**config.mk**
```make
export PLATFORM = ihp-sg13g2
export DESIGN_NAME = seq_lock
export DESIGN_NICKNAME = d
export VERILOG_FILES = /design/src/rtl/seq_lock_pkg.sv /design/src/rtl/seq_lock_keypad.sv /design/src/rtl/seq_lock.sv
export SDC_FILE = /design/constraint.sdc
export NUM_CORES = 1
export LEC_CHECK = 0
export ABC_AREA = 1
export BUFFER_PORTS_ARGS = -buffer_cell sg13g2_buf_2
export CAP_MARGIN = 30
export CORE_MARGIN = 20
export CORE_UTILIZATION = 60
export CTS_CLUSTER_DIAMETER = 200
export CTS_CLUSTER_SIZE = 5
export DETAILED_ROUTE_END_ITERATION = 10
export PLACE_DENSITY = 0.83
export SLEW_MARGIN = 20
export SYNTH_ARGS = -nofsm -noshare
export SYNTH_HDL_FRONTEND = slang
export SYNTH_SLANG_ARGS = --single-unit
```
**constraint.sdc**
```tcl
create_clock -name clk -period 2.2 [get_ports clk]
set_input_delay 0 -clock clk [delete_from_list [all_inputs] [get_ports clk]]
set_output_delay 0 -clock clk [all_outputs]
set_load 0.005 [all_outputs]
```
**src/rtl/seq_lock_pkg.sv**
```systemverilog
// Shared types and helpers for the parametrised sequence lock.
// Holds the FSM state encoding, the digit-width helper and the default code.
package seq_lock_pkg;

  typedef enum logic [1:0] {
    ST_IDLE     = 2'd0,
    ST_ENTRY    = 2'd1,
    ST_UNLOCKED = 2'd2,
    ST_LOCKOUT  = 2'd3
  } lock_state_t;

  // Bits per code digit; a two-key pad still needs one bit.
  function automatic int kw(input int num_keys);
    return (num_keys <= 2) ? 1 : $clog2(num_keys);
  endfunction

  // Keys 0,2,3,1 with digit 0 in the LSBs.
  localparam logic [7:0] DEFAULT_CODE = 8'h78;

endpackage

```
**src/rtl/seq_lock_keypad.sv**
```systemverilog
// Button edge detector: turns debounced key levels into single presses.
// A press with more than one rising key is flagged invalid so it can never match.
module seq_lock_keypad #(
  parameter int NUM_KEYS = 4,
  parameter int KW       = 2
) (
  input  logic                clk,
  input  logic                rst,
  input  logic [NUM_KEYS-1:0] key,
  output logic                press,
  output logic                valid,
  output logic [KW-1:0]       digit
);

  logic [NUM_KEYS-1:0] key_q;
  logic [NUM_KEYS-1:0] rise;

  always_ff @(posedge clk or posedge rst) begin
    if (rst) key_q <= '0;
    else     key_q <= key;
  end

  assign rise  = key & ~key_q;
  assign press = |rise;
  // Clearing the lowest set bit leaves zero only for a one-hot vector.
  assign valid = press && ((rise & (rise - NUM_KEYS'(1))) == '0);

  always_comb begin
    digit = '0;
    for (int i = 0; i < NUM_KEYS; i++) begin
      if (rise[i]) digit = KW'(i);
    end
  end

endmodule

```
**src/rtl/seq_lock.sv**
```systemverilog
// Sequence lock controller: collects CODE_LEN presses, checks them against a
// programmable code, and drives unlock pulse, fail pulse and timed lockout.
//
// state       | meaning
// ------------|---------------------------------------------------------
// ST_IDLE     | waiting for the first press of an attempt
// ST_ENTRY    | collecting presses; timeout counter running
// ST_UNLOCKED | unlock output high; code register writable
// ST_LOCKOUT  | too many failed attempts; all input ignored
module seq_lock
  import seq_lock_pkg::*;
#(
  parameter  int NUM_KEYS       = 4,
  parameter  int CODE_LEN       = 4,
  localparam int KW             = kw(NUM_KEYS),
  parameter  logic [CODE_LEN*KW-1:0] RESET_CODE = DEFAULT_CODE,
  parameter  int MAX_FAILS      = 3,
  parameter  int TIMEOUT_CYCLES = 500,
  parameter  int LOCKOUT_CYCLES = 1000,
  parameter  int UNLOCK_CYCLES  = 8,
  localparam int CW             = $clog2(CODE_LEN + 1)
) (
  input  logic                   clk,
  input  logic                   rst,
  input  logic [NUM_KEYS-1:0]    key,
  input  logic                   code_wr,
  input  logic [CODE_LEN*KW-1:0] code_data,
  output logic                   unlock,
  output logic                   fail,
  output logic                   locked_out,
  output logic                   busy,
  output logic [CW-1:0]          entry_cnt
);

  localparam int FW = $clog2(MAX_FAILS + 1);
  localparam int TW = $clog2(TIMEOUT_CYCLES + 1);
  localparam int LW = $clog2(LOCKOUT_CYCLES + 1);
  localparam int UW = $clog2(UNLOCK_CYCLES + 1);

  localparam logic [CW-1:0] LAST_IDX  = CW'(CODE_LEN - 1);
  localparam logic [FW-1:0] FAIL_LAST = FW'(MAX_FAILS - 1);
  localparam logic [TW-1:0] TO_LOAD   = TW'(TIMEOUT_CYCLES - 1);
  localparam logic [LW-1:0] LO_LOAD   = LW'(LOCKOUT_CYCLES - 1);
  localparam logic [UW-1:0] UL_LOAD   = UW'(UNLOCK_CYCLES - 1);

  logic          press, valid;
  logic [KW-1:0] digit;

  seq_lock_keypad #(.NUM_KEYS(NUM_KEYS), .KW(KW)) u_keypad (
    .clk   (clk),
    .rst   (rst),
    .key   (key),
    .press (press),
    .valid (valid),
    .digit (digit)
  );

  lock_state_t          state_q, state_d;
  logic [CW-1:0]        cnt_q, cnt_d;
  logic                 mm_q, mm_d;
  logic [FW-1:0]        fcnt_q, fcnt_d;
  logic [CODE_LEN*KW-1:0] code_q, code_d;
  logic [TW-1:0]        to_q, to_d;
  logic [LW-1:0]        lo_q, lo_d;
  logic [UW-1:0]        ul_q, ul_d;
  logic                 fail_d;
  logic                 unlock_q, fail_q, locked_out_q, busy_q;

  logic                 dig_mm, mm_new, done;

  // Timers count down to their terminal value of zero and hold there.
  always_comb begin
    state_d = state_q;
    cnt_d   = cnt_q;
    mm_d    = mm_q;
    fcnt_d  = fcnt_q;
    code_d  = code_q;
    to_d    = (to_q != '0) ? to_q - TW'(1) : to_q;
    lo_d    = (lo_q != '0) ? lo_q - LW'(1) : lo_q;
    ul_d    = (ul_q != '0) ? ul_q - UW'(1) : ul_q;
    fail_d  = 1'b0;
    done    = 1'b0;
    mm_new  = 1'b0;
    dig_mm  = !valid || (digit != code_q[int'(cnt_q)*KW +: KW]);

    unique case (state_q)
      ST_IDLE: begin
        if (press) begin
          mm_new = dig_mm;
          if (CODE_LEN == 1) begin
            done = 1'b1;
          end else begin
            state_d = ST_ENTRY;
            cnt_d   = CW'(1);
            mm_d    = mm_new;
            to_d    = TO_LOAD;
          end
        end
      end
      ST_ENTRY: begin
        if (press) begin
          mm_new = mm_q | dig_mm;
          if (cnt_q == LAST_IDX) begin
            done = 1'b1;
          end else begin
            cnt_d = cnt_q + CW'(1);
            mm_d  = mm_new;
            to_d  = TO_LOAD;
          end
        end else if (to_q == '0) begin
          state_d = ST_IDLE;
          cnt_d   = '0;
          mm_d    = 1'b0;
        end
      end
      ST_UNLOCKED: begin
        if (code_wr) code_d = code_data;
        if (ul_q == '0) state_d = ST_IDLE;
      end
      ST_LOCKOUT: begin
        if (lo_q == '0) begin
          state_d = ST_IDLE;
          fcnt_d  = '0;
        end
      end
      default: state_d = ST_IDLE;
    endcase

    if (done) begin
      cnt_d = '0;
      mm_d  = 1'b0;
      if (!mm_new) begin
        state_d = ST_UNLOCKED;
        fcnt_d  = '0;
        ul_d    = UL_LOAD;
      end else begin
        fail_d = 1'b1;
        fcnt_d = fcnt_q + FW'(1);
        if (fcnt_q == FAIL_LAST) begin
          state_d = ST_LOCKOUT;
          lo_d    = LO_LOAD;
        end else begin
          state_d = ST_IDLE;
        end
      end
    end
  end

  always_ff @(posedge clk or posedge rst) begin
    if (rst) begin
      state_q      <= ST_IDLE;
      cnt_q        <= '0;
      mm_q         <= 1'b0;
      fcnt_q       <= '0;
      code_q       <= RESET_CODE;
      to_q         <= '0;
      lo_q         <= '0;
      ul_q         <= '0;
      unlock_q     <= 1'b0;
      fail_q       <= 1'b0;
      locked_out_q <= 1'b0;
      busy_q       <= 1'b0;
    end else begin
      state_q      <= state_d;
      cnt_q        <= cnt_d;
      mm_q         <= mm_d;
      fcnt_q       <= fcnt_d;
      code_q       <= code_d;
      to_q         <= to_d;
      lo_q         <= lo_d;
      ul_q         <= ul_d;
      unlock_q     <= (state_d == ST_UNLOCKED);
      fail_q       <= fail_d;
      locked_out_q <= (state_d == ST_LOCKOUT);
      busy_q       <= (state_d == ST_ENTRY);
    end
  end

  assign unlock     = unlock_q;
  assign fail       = fail_q;
  assign locked_out = locked_out_q;
  assign busy       = busy_q;
  assign entry_cnt  = cnt_q;

endmodule

```
==> tab_implementation.tex, run 1 <==
\begin{tabular}{lr}
\hline
Metric & Value \\
\hline
\multicolumn{2}{l}{\textbf{Status}} \\
Run status & completed \\
\multicolumn{2}{l}{\textbf{Placed design}} \\
Pre-CTS WS & 518 ps \\
RePlAce Congestion & 0.495 \\
Detailed placement HPWL & 4610 µm \\
Number of buffers added on ports & 21 \\
\multicolumn{2}{l}{\textbf{Timing}} \\
Setup repair after global routing missed its margin & false \\
Slew headroom & 0.896 \\
Endpoints failing hold & 0 \\
Final TNS setup & 0 ps \\
Number of slew-limit violations in the final report & 0 \\
Worst Slack Setup Final & 514 ps \\
Pins over their fanout limit & 0 \\
\# setup viols final & 0 \\
Maximum clock rate & 0.593 GHz \\
Clock period minus final worst setup slack & 1690 ps \\
Worst Tran Pin Value & 261 ps \\
Worst clock skew & 4.79 ps \\
Share of the cycle needed by the critical path after routing & 0.767 \\
\multicolumn{2}{l}{\textbf{Layout}} \\
Final Core Density & 0.711 \\
Signed area change from the synthesized netlist to the final layout & 13.2\% \\
Most frequent standard cell in the layout excluding fill and tap cells & dfrbpq\_1 \\
Number of diodes added for antenna fixing & 0 \\
Nets & 317 \\
Highest-count cells in the layout ignoring fill and taps & 47 x dfrbpq\_1, 45 x nand2\_1, 36 x inv\_1 \\
Share of final-layout standard cells stronger than drive strength 1 & 0.183 \\
\multicolumn{2}{l}{\textbf{Routing}} \\
Count of nets left with antenna violations after detail routing & 0 \\
First-pass iteration count of the detailed router & 4 \\
WL final & around 6000 µm \\
Remaining DRCs & 0 \\
WL/cell & 20.0 µm \\
Routed via count & 1,704 \\
Detailed Route Iter0 Violations & 55 \\
Ratio of routed vias to standard cells & 5.66 \\
\multicolumn{2}{l}{\textbf{Worst setup path}} \\
Worst setup SP type & register \\
Number of cells on the worst reg-to-reg path & 13 \\
Highest net fanout along the worst path & 8 \\
Class of the most critical setup path & register to register \\
Critical path arrival & between 1500 and 2000 ps \\
Setup slack, reg-to-reg & approximately 500 ps \\
Crit path required time & 2300 ps \\
Origin of the critical flop-to-flop path & entry\_cnt[0] \\
Worst setup EP type & register \\
Critical R2R Capture & lo\_q[4] \\
\multicolumn{2}{l}{\textbf{Yosys}} \\
Mean post-synth cell area & 16.3 µm² \\
Synthesized area & around 0.0041 mm² \\
Number of instances in the synthesized netlist & 251 \\
Unique masters post-synth & 26 \\
Synth warn & 1 \\
Synthesized net count & 266 \\
Synthesized flop and latch total & between 40 and 50 \\
Portion of the post-synthesis area used by sequential elements & 0.563 \\
\multicolumn{2}{l}{\textbf{Floorplanning}} \\
Core Footprint & 0.00652 mm² \\
Ports & 22 \\
Row count & 21 \\
Die Footprint & between 0.015 and 0.02 mm² \\
Tapcells & 0 \\
Die height & 123 µm \\
Die width & roughly 120 µm \\
Initial cell density of the core & 0.628 \\
\multicolumn{2}{l}{\textbf{GRT}} \\
Total Routing Usage GR & 0.0602 \\
Antenna violations before repair & 0 \\
Vias in the first global route & 1,777 \\
Pin count of the biggest net entering global routing & 9 \\
First-pass GRT wire length & 10,500 µm \\
Remaining global-route overflow & 0 \\
\multicolumn{2}{l}{\textbf{Clocking}} \\
TritonCTS clock tree & done \\
CTS Root Buffer Type & buf\_4 \\
Cts bufs inserted & 9 \\
Clock-pin transition on the worst setup and hold timing paths & about 50 ps \\
H-tree levels & 3 \\
Skew-Pair Late Insertion Delay & 230 ps \\
CTS Buffer Depth & 2 \\
CTS sink cnt & 47 \\
\multicolumn{2}{l}{\textbf{Hold path}} \\
Type of the worst min-delay path & input pin to asynchronous set/reset pin \\
\multicolumn{2}{l}{\textbf{Run}} \\
Number of violations of the max-capacitance limit & 0 \\
\multicolumn{2}{l}{\textbf{Power}} \\
Static leakage & around 150 nW \\
Power per standard cell area & 321 mW/mm² \\
Maximum vdd drop & 3.77 mV \\
\hline
\end{tabular}
-- logic make-up (layout without fill, tap and decap cells) --
family | Yosys count | count (layout) | share of synthesized area
xor+xnor | 8 | 8 | 0.0284
mux | 2 | 2 | 0.00887
simple gates | 116 | 116 | 0.248
buf+inv | 39 | 89 | 0.0616
compound gates | 39 | 39 | 0.0900
flops | 47 | 47 | 0.563
-- state kept, by name, indices dropped and copies added (netlist names) --
| register | flops |
|---|---|
| entry_cnt | 3 |
| fcnt_q | 2 |
| state_q | 2 |
| fail | 1 |
| busy | 1 |
| mm_q | 1 |
| lo_q | 10 |
| unlock | 1 |
| u_keypad.key_q | 4 |
| to_q | 9 |
| code_q | 8 |
| ul_q | 4 |
| locked_out | 1 |
-- report_power, final --
part | switching [mW] | total (mW) | internal [mW]
Clock | 0.172 | 0.323 | 0.152
Sequential | 0.000762 | 1.11 | 1.11
Combinational | 0.0245 | 0.0514 | 0.0268
Total | 0.197 | 1.49 | 1.29
-- worst max-delay path, cell delays in order, from the launching register on --
cell	delay (ps)
dfrbpq_1	230
buf_1	160
nand2_2	90
nor2b_1	70
nor2_1	50
nand2_1	50
nand2_1	50
nand2_1	30
nor2b_2	100
nand3_1	150
nand3_1	180
buf_1	200
nand2_1	100
a21oi_1	80
-- through the flow --
stage	std cells	total power [mW]	hold WS (ps)	cell area, µm²
global route	301	1.53	73.6	4630
global placement	279	1.16	104	4300
CTS	301	1.50	58.8	4630
floorplan	251	1.15	32.2	4090
finish	301	1.49	56.9	4630
detailed placement	279	1.17	106	4300
-- synth_stat cells --
cell	count	area (µm²)
inv_2	1	7.26
xor2_1	4	58.1
nand3_1	13	118
nand2_2	10	109
nor2_2	7	76.2
nor3_2	3	49.0
buf_1	1	7.26
nand2b_2	2	29.0
nor3_1	5	45.4
dfrbpq_1	47	2300
o21ai_1	23	209
nor2b_1	4	36.3
xnor2_1	4	58.1
mux2_1	2	36.3
nand4_1	2	21.8
a21oi_1	12	109
nand2_1	45	327
nor2b_2	1	12.7
a21oi_2	1	14.5
nand3b_1	1	12.7
nand2b_1	7	63.5
buf_8	2	47.2
a21o_1	2	25.4
inv_1	35	191
a22oi_1	1	10.8
nor2_1	16	116
-- per-layer routing --
layer | wire length [µm] | global-route usage | vias up
Metal5 | 0 | 0 | -
Metal4 | 128 | 0 | 0
Metal3 | 2500 | 0.0882 | 28
Metal2 | 3400 | 0.162 | 742
Metal1 | - | - | 934
-- how the worst max path moves through the flow --
stage	cells past startpoint	slack, ps	to	startpoint
6_report	13	510	lo_q[4]	entry_cnt[0]
5_1_grt	13	250	lo_q[4]	entry_cnt[0]
4_1_cts	13	490	lo_q[4]	entry_cnt[0]
3_5_place_dp	13	520	lo_q[3]	entry_cnt[0]
3_3_place_gp	13	650	lo_q[3]	entry_cnt[0]
2_1_floorplan	12	1010	lo_q[8]	entry_cnt[0]
-- what timing repair did --
item	in CTS	in global routing
endpoints found under the hold margin	12	0
endpoints found under the setup margin	0	0
hold buffers	12	0
setup buffers	0	0
gates resized for setup	0	0
-- layout make-up --
class	instances	area, µm²
clock buffer	9	131
clock inverter	1	5.44
fill	292	1880
inverter	36	198
multi-input combinational	165	1540
sequential	47	2300
timing repair buffer	43	459
No activity file was read; power rests on OpenSTA's default activity.
==> run 2, diff against run 1 <==
--- a/config.mk
+++ b/config.mk
@@ -5,15 +5,15 @@
 export SDC_FILE = /design/constraint.sdc
 export NUM_CORES = 1
 export LEC_CHECK = 0
-export ABC_AREA = 1
+export ABC_AREA = 0
 export BUFFER_PORTS_ARGS = -buffer_cell sg13g2_buf_2
 export CAP_MARGIN = 30
 export CORE_MARGIN = 20
-export CORE_UTILIZATION = 60
+export CORE_UTILIZATION = 53
 export CTS_CLUSTER_DIAMETER = 200
 export CTS_CLUSTER_SIZE = 5
 export DETAILED_ROUTE_END_ITERATION = 10
-export PLACE_DENSITY = 0.83
+export PLACE_DENSITY = 0.77
 export SLEW_MARGIN = 20
 export SYNTH_ARGS = -nofsm -noshare
 export SYNTH_HDL_FRONTEND = slang
==> constraint.sdc (replaced) <==
create_clock -name clk -period 1.4 [get_ports clk]
set_input_delay 0 -clock clk [delete_from_list [all_inputs] [get_ports clk]]
set_output_delay 0 -clock clk [all_outputs]
set_load 0.005 [all_outputs]
==> tab_implementation.tex, run 2 <==
\begin{tabular}{lr}
\hline
Metric & Value \\
\hline
\multicolumn{2}{l}{\textbf{Status}} \\
Run status & completed \\
\multicolumn{2}{l}{\textbf{Power}} \\
Maximum vdd drop & around 12 mV \\
Portion of total power attributed to sequential cells & 0.606 \\
Total net switching power & 1.09 mW \\
Cell Int Power & 3.19 mW \\
Proportion of power drawn by the clock network & 0.120 \\
Static leakage & 210 nW \\
Fraction of power consumed by combinational cells & 0.274 \\
Power per standard cell area & around 860 mW/mm² \\
Sw frac & 0.255 \\
\multicolumn{2}{l}{\textbf{Placed design}} \\
Number of buffers added on ports & 21 \\
Number of instances in the placed design & 285 \\
RePlAce Congestion & 0.513 \\
Detailed placement HPWL & around 5200 µm \\
\multicolumn{2}{l}{\textbf{Worst setup path}} \\
Largest incremental delay on the critical path & approximately 250 ps \\
Crit path required time & 1500 ps \\
Critical path cell sequence & buf\_2 > mux2\_1 > nand2\_1 > nand4\_1 > buf\_1 > a21o\_1 > o21ai\_1 \\
Number of cells on the worst reg-to-reg path & 7 \\
Class of the most critical setup path & register to register \\
Critical path arrival & 1390 ps \\
Origin of the critical flop-to-flop path & entry\_cnt[0] \\
Cell family with the largest share of critical-path delay & buffers and inverters \\
Setup slack, reg-to-reg & 110 ps \\
Worst setup EP type & register \\
Critical R2R Capture & ul\_q[1] \\
Highest net fanout along the worst path & 7 \\
Buf+Inv Stages, Crit Path & 2 \\
Worst setup SP type & register \\
Worst path slowest cell & dfrbpq\_1 \\
\multicolumn{2}{l}{\textbf{Clocking}} \\
TritonCTS clock tree & done \\
CTS Buffer Depth & 2 \\
CTS Root Buffer Type & buf\_4 \\
Cts bufs inserted & 9 \\
Clock-pin transition on the worst setup and hold timing paths & 40 ps \\
H-tree levels & 3 \\
Skew-Pair Late Insertion Delay & 230 ps \\
CTS sink cnt & 47 \\
\multicolumn{2}{l}{\textbf{Layout}} \\
Highest-count cells in the layout ignoring fill and taps & 47 x dfrbpq\_1, 29 x o21ai\_1, 27 x buf\_1 \\
Max FFs per register & 10 \\
Register bank with the most flops & lo\_q \\
Nets & 325 \\
Share of final-layout standard cells stronger than drive strength 1 & 0.117 \\
Most frequent standard cell in the layout excluding fill and tap cells & dfrbpq\_1 \\
Number of diodes added for antenna fixing & 0 \\
Final standard cell count with taps included and fillers excluded & between 300 and 400 \\
Registers with the highest flip-flop counts & lo\_q: 10 flops, to\_q: 9 flops, code\_q: 8 flops \\
Signed area change from the synthesized netlist to the final layout & 13.9\% \\
\multicolumn{2}{l}{\textbf{Hold path}} \\
Hold Crit Start & code\_wr \\
Number of instances on the worst hold path & 3 \\
Hold EP & code\_q[1] \\
Type of the worst min-delay path & input pin to register \\
\multicolumn{2}{l}{\textbf{Yosys}} \\
Cell with the most instances after synthesis & dfrbpq\_1 \\
Cell types occupying the most area after synthesis & dfrbpq\_1 53\%, o21ai\_1 6.0\%, nand2\_1 3.7\% \\
Number of instances in the synthesized netlist & about 250 \\
Top cell types by occurrence after synthesis & 47 x dfrbpq\_1, 29 x o21ai\_1, 22 x nand2\_1, 17 x nand3\_1, 12 x nor2\_1 \\
Synth Flop Type & dfrbpq\_1 \\
Area fraction of the dominant cell type after synthesis & 0.528 \\
Portion of the post-synthesis area used by sequential elements & 0.528 \\
Unique masters post-synth & 31 \\
Synthesized flop and latch total & 47 \\
Synthesized net count & 260 \\
Synth warn & 1 \\
Synthesized area & 0.00436 mm² \\
Mean post-synth cell area & 17.8 µm² \\
Biggest area consumer among synthesized cells & dfrbpq\_1 \\
\multicolumn{2}{l}{\textbf{Timing}} \\
Clock period minus final worst setup slack & around 1300 ps \\
\# setup viols final & 0 \\
Share of the cycle needed by the critical path after routing & 0.919 \\
Pins over their fanout limit & 0 \\
Worst clock skew & 4.70 ps \\
Endpoints failing hold & 0 \\
Number of slew-limit violations in the final report & 0 \\
Worst Tran Pin Value & 282 ps \\
Maximum clock rate & about 0.78 GHz \\
Worst-case hold slack & 26.0 ps \\
Slew headroom & 0.887 \\
\multicolumn{2}{l}{\textbf{Floorplanning}} \\
Tapcells & 0 \\
Initial cell density of the core & 0.556 \\
Die width & 131 µm \\
Ports & 22 \\
Die Footprint & 0.0171 mm² \\
Row count & 23 \\
Die height & roughly 130 µm \\
Core Footprint & between 0.007 and 0.008 mm² \\
\multicolumn{2}{l}{\textbf{GRT}} \\
Total Routing Usage GR & 0.0572 \\
Pin count of the biggest net entering global routing & 9 \\
Remaining global-route overflow & 0 \\
Vias in the first global route & 1,925 \\
Antenna violations before repair & 0 \\
First-pass GRT wire length & 11,200 µm \\
\multicolumn{2}{l}{\textbf{Routing}} \\
First-pass iteration count of the detailed router & 4 \\
Ratio of routed vias to standard cells & roughly 6.2 \\
Count of nets left with antenna violations after detail routing & 0 \\
WL final & around 6900 µm \\
Detailed Route Iter0 Violations & 129 \\
Remaining DRCs & 0 \\
WL/cell & around 22 µm \\
Routed via count & 1,925 \\
\multicolumn{2}{l}{\textbf{Run}} \\
Number of violations of the max-capacitance limit & 0 \\
\hline
\end{tabular}
run 2: changes by cell type in the layout (fill, tap and decap cells not counted), moves of 5 or more:
cell     change
inv_1       -25
nor2_2       -7
nand4_1      +7
nor4_1       +5
buf_1       +17
nor2b_1      +5
nand2_1     -23
o21ai_1      +6
nand2_2     -10
mux2_1       +6
run 2: worst max-delay path by stage:
| stage | start | end | cells after the start |
|---|---|---|---|
| final | entry_cnt[0] | ul_q[1] | 7 |
| after global routing | entry_cnt[0] | ul_q[2] | 7 |
| after CTS | entry_cnt[0] | ul_q[1] | 7 |
| after detailed placement | entry_cnt[0] | unlock | 7 |
| after floorplan | entry_cnt[0] | state_q[0] | 7 |
| after global placement | entry_cnt[0] | unlock | 7 |
run 2: repair_timing:
| item | in CTS | in global routing |
|---|---|---|
| setup endpoints to repair | 0 | 12 |
| setup buffers | 0 | 2 |
| endpoints found under the hold margin | 12 | 0 |
| resized for setup | 0 | 1 |
| hold buffers | 12 | 0 |
run 2: per-layer routing:
layer   vias to the layer above  wire length [µm]  global-route usage
Metal2                      851              3780               0.150
Metal3                       35              2890              0.0869
Metal5                        -                 0                   0
Metal1                     1039                 -                   -
Metal4                        0               177                   0
run 2: cell families (layout without fill, tap and decap cells):
| logic type | after synthesis | after routing | synth area share |
|---|---|---|---|
| and+or+nand+nor | 111 | 111 | 0.239 |
| AOI/OAI and AO/OA | 51 | 51 | 0.114 |
| DFF | 47 | 47 | 0.528 |
| buffers and inverters | 19 | 83 | 0.0495 |
| muxes | 9 | 9 | 0.0420 |
| xor gates and xnor gates | 8 | 8 | 0.0266 |
run 2: power groups by stage:
stage	clock network, mW	logic [mW]	registers [mW]
after floorplan	0	0.962	2.54
after global placement	0	1.11	2.60
after detailed placement	0	1.13	2.61
after CTS	0.528	1.16	2.59
after global routing	0.573	1.30	2.62
final	0.513	1.17	2.59
run 2: area by class of cell:
class	count	area [µm²]
inverter	10	54.4
clock inverter	1	5.44
timing repair buffer	63	630
fill	390	2880
multi-input combinational	179	1840
clock buffer	9	131
sequential	47	2300
run 2: stage by stage:
stage | TNS (ps) | total power [mW] | cell area, µm² | worst slack [ps] | utilization
5_1_grt | -1.79 | 4.49 | 4960 | -1.79 | 0.633
3_3_place_gp | 0 | 3.71 | 4610 | 112 | 0.587
2_1_floorplan | 0 | 3.50 | 4360 | 236 | -
4_1_cts | 0 | 4.28 | 4940 | 67.3 | 0.630
3_5_place_dp | 0 | 3.74 | 4610 | 84.8 | 0.587
6_report | 0 | 4.28 | 4960 | 114 | 0.633
run 2: worst register-to-register path: stages (launching register included):
cell and delay (ps):
dfrbpq_1 250, buf_2 150, mux2_1 170, nand2_1 50, nand4_1 130, buf_1 150, a21o_1 170, o21ai_1 100
==> run 3, diff against run 2 <==
--- a/config.mk
+++ b/config.mk
@@ -8,12 +8,15 @@
 export ABC_AREA = 0
 export BUFFER_PORTS_ARGS = -buffer_cell sg13g2_buf_2
 export CAP_MARGIN = 30
+export CELL_PAD_IN_SITES_DETAIL_PLACEMENT = 0
+export CELL_PAD_IN_SITES_GLOBAL_PLACEMENT = 2
 export CORE_MARGIN = 20
-export CORE_UTILIZATION = 53
+export CORE_UTILIZATION = 37
 export CTS_CLUSTER_DIAMETER = 200
 export CTS_CLUSTER_SIZE = 5
 export DETAILED_ROUTE_END_ITERATION = 10
 export PLACE_DENSITY = 0.77
+export RECOVER_POWER = 100
 export SLEW_MARGIN = 20
 export SYNTH_ARGS = -nofsm -noshare
 export SYNTH_HDL_FRONTEND = slang
==> tab_implementation.tex, run 3 (synthesis gave the netlist of run 2 again) <==
\begin{tabular}{lr}
\hline
Metric & Value \\
\hline
\multicolumn{2}{l}{\textbf{Power}} \\
Maximum vdd drop & 7.41 mV \\
Power per standard cell area & 863 mW/mm² \\
Post-route total power & 4.30 mW \\
Portion of total power attributed to sequential cells & 0.598 \\
Total net switching power & around 1.1 mW \\
Fraction of power consumed by combinational cells & 0.282 \\
Static leakage & $\sim$420 nW \\
Sw frac & 0.252 \\
Proportion of power drawn by the clock network & 0.121 \\
Cell Int Power & between 3 and 4 mW \\
\multicolumn{2}{l}{\textbf{Placed design}} \\
RePlAce Congestion & 0.498 \\
Number of buffers added on ports & 21 \\
Number of instances in the placed design & between 200 and 300 \\
Post-Place Cell Area & 0.00464 mm² \\
Detailed placement HPWL & approximately 5500 µm \\
\multicolumn{2}{l}{\textbf{Floorplanning}} \\
Ports & 22 \\
Row count & 28 \\
Initial cell density of the core & 0.381 \\
Die width & 149 µm \\
Core Footprint & 0.0114 mm² \\
Tapcells & 0 \\
Die height & $\sim$150 µm \\
Die Footprint & about 0.022 mm² \\
\multicolumn{2}{l}{\textbf{Worst setup path}} \\
Origin of the critical flop-to-flop path & entry\_cnt[0] \\
Highest net fanout along the worst path & 8 \\
Number of cells on the worst reg-to-reg path & 7 \\
Critical path cell sequence & buf\_8 > mux4\_1 > nand4\_1 > nand3\_1 > buf\_1 > buf\_1 > and4\_1 \\
Worst setup SP type & register \\
Largest incremental delay on the critical path & 220 ps \\
Worst path slowest cell & dfrbpq\_2 \\
Worst setup EP type & register \\
Crit path required time & approximately 1500 ps \\
First element of the critical path & entry\_cnt[0] \\
Most used cell, CP & buf\_1 \\
Critical R2R Capture & lo\_q[4] \\
Class of the most critical setup path & register to register \\
Setup slack, reg-to-reg & 110 ps \\
Critical path arrival & 1410 ps \\
\multicolumn{2}{l}{\textbf{Timing}} \\
Pins over their fanout limit & 0 \\
Worst Tran Pin Value & between 200 and 300 ps \\
Clock period minus final worst setup slack & about 1300 ps \\
Maximum clock rate & between 0.7 and 0.8 GHz \\
Slew headroom & 0.894 \\
\# setup viols final & 0 \\
Endpoints failing hold & 0 \\
Share of the cycle needed by the critical path after routing & 0.924 \\
Setup repair after global routing missed its margin & false \\
Worst clock skew & roughly 2.4 ps \\
Final TNS setup & 0 ps \\
Number of slew-limit violations in the final report & 0 \\
\multicolumn{2}{l}{\textbf{Layout}} \\
FF/Latch Area & between 0.002 and 0.0025 mm² \\
Number of diodes added for antenna fixing & 0 \\
Multi-input logic area & $\sim$0.0018 mm² \\
Most frequent standard cell in the layout excluding fill and tap cells & dfrbpq\_1 \\
Count of fill cells added during filler insertion & 708 \\
Nets & approximately 330 \\
Final standard cell count with taps included and fillers excluded & 313 \\
Register bank with the most flops & lo\_q \\
Highest-count cells in the layout ignoring fill and taps & 46 x dfrbpq\_1, 38 x buf\_1, 29 x o21ai\_1 \\
Signed area change from the synthesized netlist to the final layout & 14.3\% \\
Registers with the highest flip-flop counts & lo\_q: 10 flops, to\_q: 9 flops, code\_q: 8 flops \\
Final Cell Area & 0.00498 mm² \\
Share of final-layout standard cells stronger than drive strength 1 & 0.0958 \\
Max FFs per register & 10 \\
\multicolumn{2}{l}{\textbf{Hold path}} \\
Type of the worst min-delay path & input pin to register \\
Hold EP & code\_q[3] \\
Hold Crit Start & code\_wr \\
Number of instances on the worst hold path & 3 \\
\multicolumn{2}{l}{\textbf{Routing}} \\
Ratio of routed vias to standard cells & approximately 6.1 \\
Routed via count & 1,916 \\
First-pass iteration count of the detailed router & 4 \\
Metal3 wire length & 3190 µm \\
Count of nets left with antenna violations after detail routing & 0 \\
Sum of routed wire segments on Metal2 & 3920 µm \\
DR WL Metal4 & 66 µm \\
Highest metal layer used by the detailed router & Metal5 \\
WL/cell & 22.9 µm \\
WL final & 7180 µm \\
Detailed Route Iter0 Violations & 125 \\
Remaining DRCs & 0 \\
\multicolumn{2}{l}{\textbf{Clocking}} \\
CTS sink cnt & 47 \\
CTS Root Buffer Type & buf\_4 \\
H-tree levels & 3 \\
Skew-Pair Late Insertion Delay & 230 ps \\
TritonCTS clock tree & done \\
CTS Buffer Depth & 2 \\
Cts bufs inserted & 9 \\
Clock-pin transition on the worst setup and hold timing paths & 40 ps \\
\multicolumn{2}{l}{\textbf{GRT}} \\
Remaining global-route overflow & 0 \\
Antenna violations before repair & 0 \\
Vias in the first global route & 1,993 \\
Pin count of the biggest net entering global routing & 9 \\
Total Routing Usage GR & 0.0471 \\
First-pass GRT wire length & 11,700 µm \\
\multicolumn{2}{l}{\textbf{Run}} \\
Number of violations of the max-capacitance limit & 0 \\
\multicolumn{2}{l}{\textbf{Status}} \\
Run status & completed \\
\hline
\end{tabular}
[run 3: cell count changes in the layout (fill, tap and decap cells not counted), sizes merged]
cell  before  now
buf       60   64
[run 3: worst max-delay path: cells and delay by family (launching register included)]
| kind | cells | cell delay, ps |
|---|---|---|
| buffers and inverters | 3 | 370 |
| DFF | 1 | 220 |
| muxes | 1 | 200 |
| and+or+nand+nor | 3 | 380 |
[run 3: how the worst max path moves through the flow]
stage / endpoint / slack (ps) / cells past startpoint
final: lo_q[4] / 110 / 7
after detailed placement: lo_q[0] / 80 / 7
after floorplan: state_q[0] / 240 / 7
after global placement: ul_q[2] / 90 / 7
after CTS: lo_q[0] / 70 / 7
after global routing: lo_q[3] / 20 / 9
[run 3: power by group through the flow]
stage / clock network (mW) / registers (mW) / logic (mW)
4_1_cts: 0.537 / 2.57 / 1.23
3_5_place_dp: 0 / 2.60 / 1.19
6_report: 0.519 / 2.57 / 1.21
2_1_floorplan: 0 / 2.54 / 0.962
5_1_grt: 0.585 / 2.61 / 1.37
3_3_place_gp: 0 / 2.59 / 1.20
[run 3: through the flow]
| step | hold WS, ps | setup WS [ps] | utilization |
|---|---|---|---|
| 2_1_floorplan | 32.2 | 236 | - |
| 3_3_place_gp | 105 | 94.6 | 0.406 |
| 3_5_place_dp | 106 | 83.4 | 0.406 |
| 4_1_cts | 7.48 | 67.5 | 0.435 |
| 5_1_grt | 16.4 | 22.3 | 0.436 |
| 6_report | 7.95 | 107 | 0.436 |
[run 3: per-layer routing]
layer / global-route usage / vias up
Metal1: - / 1052
Metal2: 0.121 / 839
Metal3: 0.0730 / 20
Metal4: 0 / 5
Metal5: 0 / -
[run 3: repair_timing]
action,4_1_cts,5_1_grt
resized for setup,0,1
endpoints found under the setup margin,0,10
hold buffers,12,0
hold endpoints to repair,12,0
setup buffers,0,4
[run 3: final cells by class]
class / instances / area share
clock buffer: 9 / 0.0262
clock inverter: 1 / 0.00109
inverter: 10 / 0.0109
multi-input combinational: 179 / 0.370
sequential: 47 / 0.462
timing repair buffer: 67 / 0.130
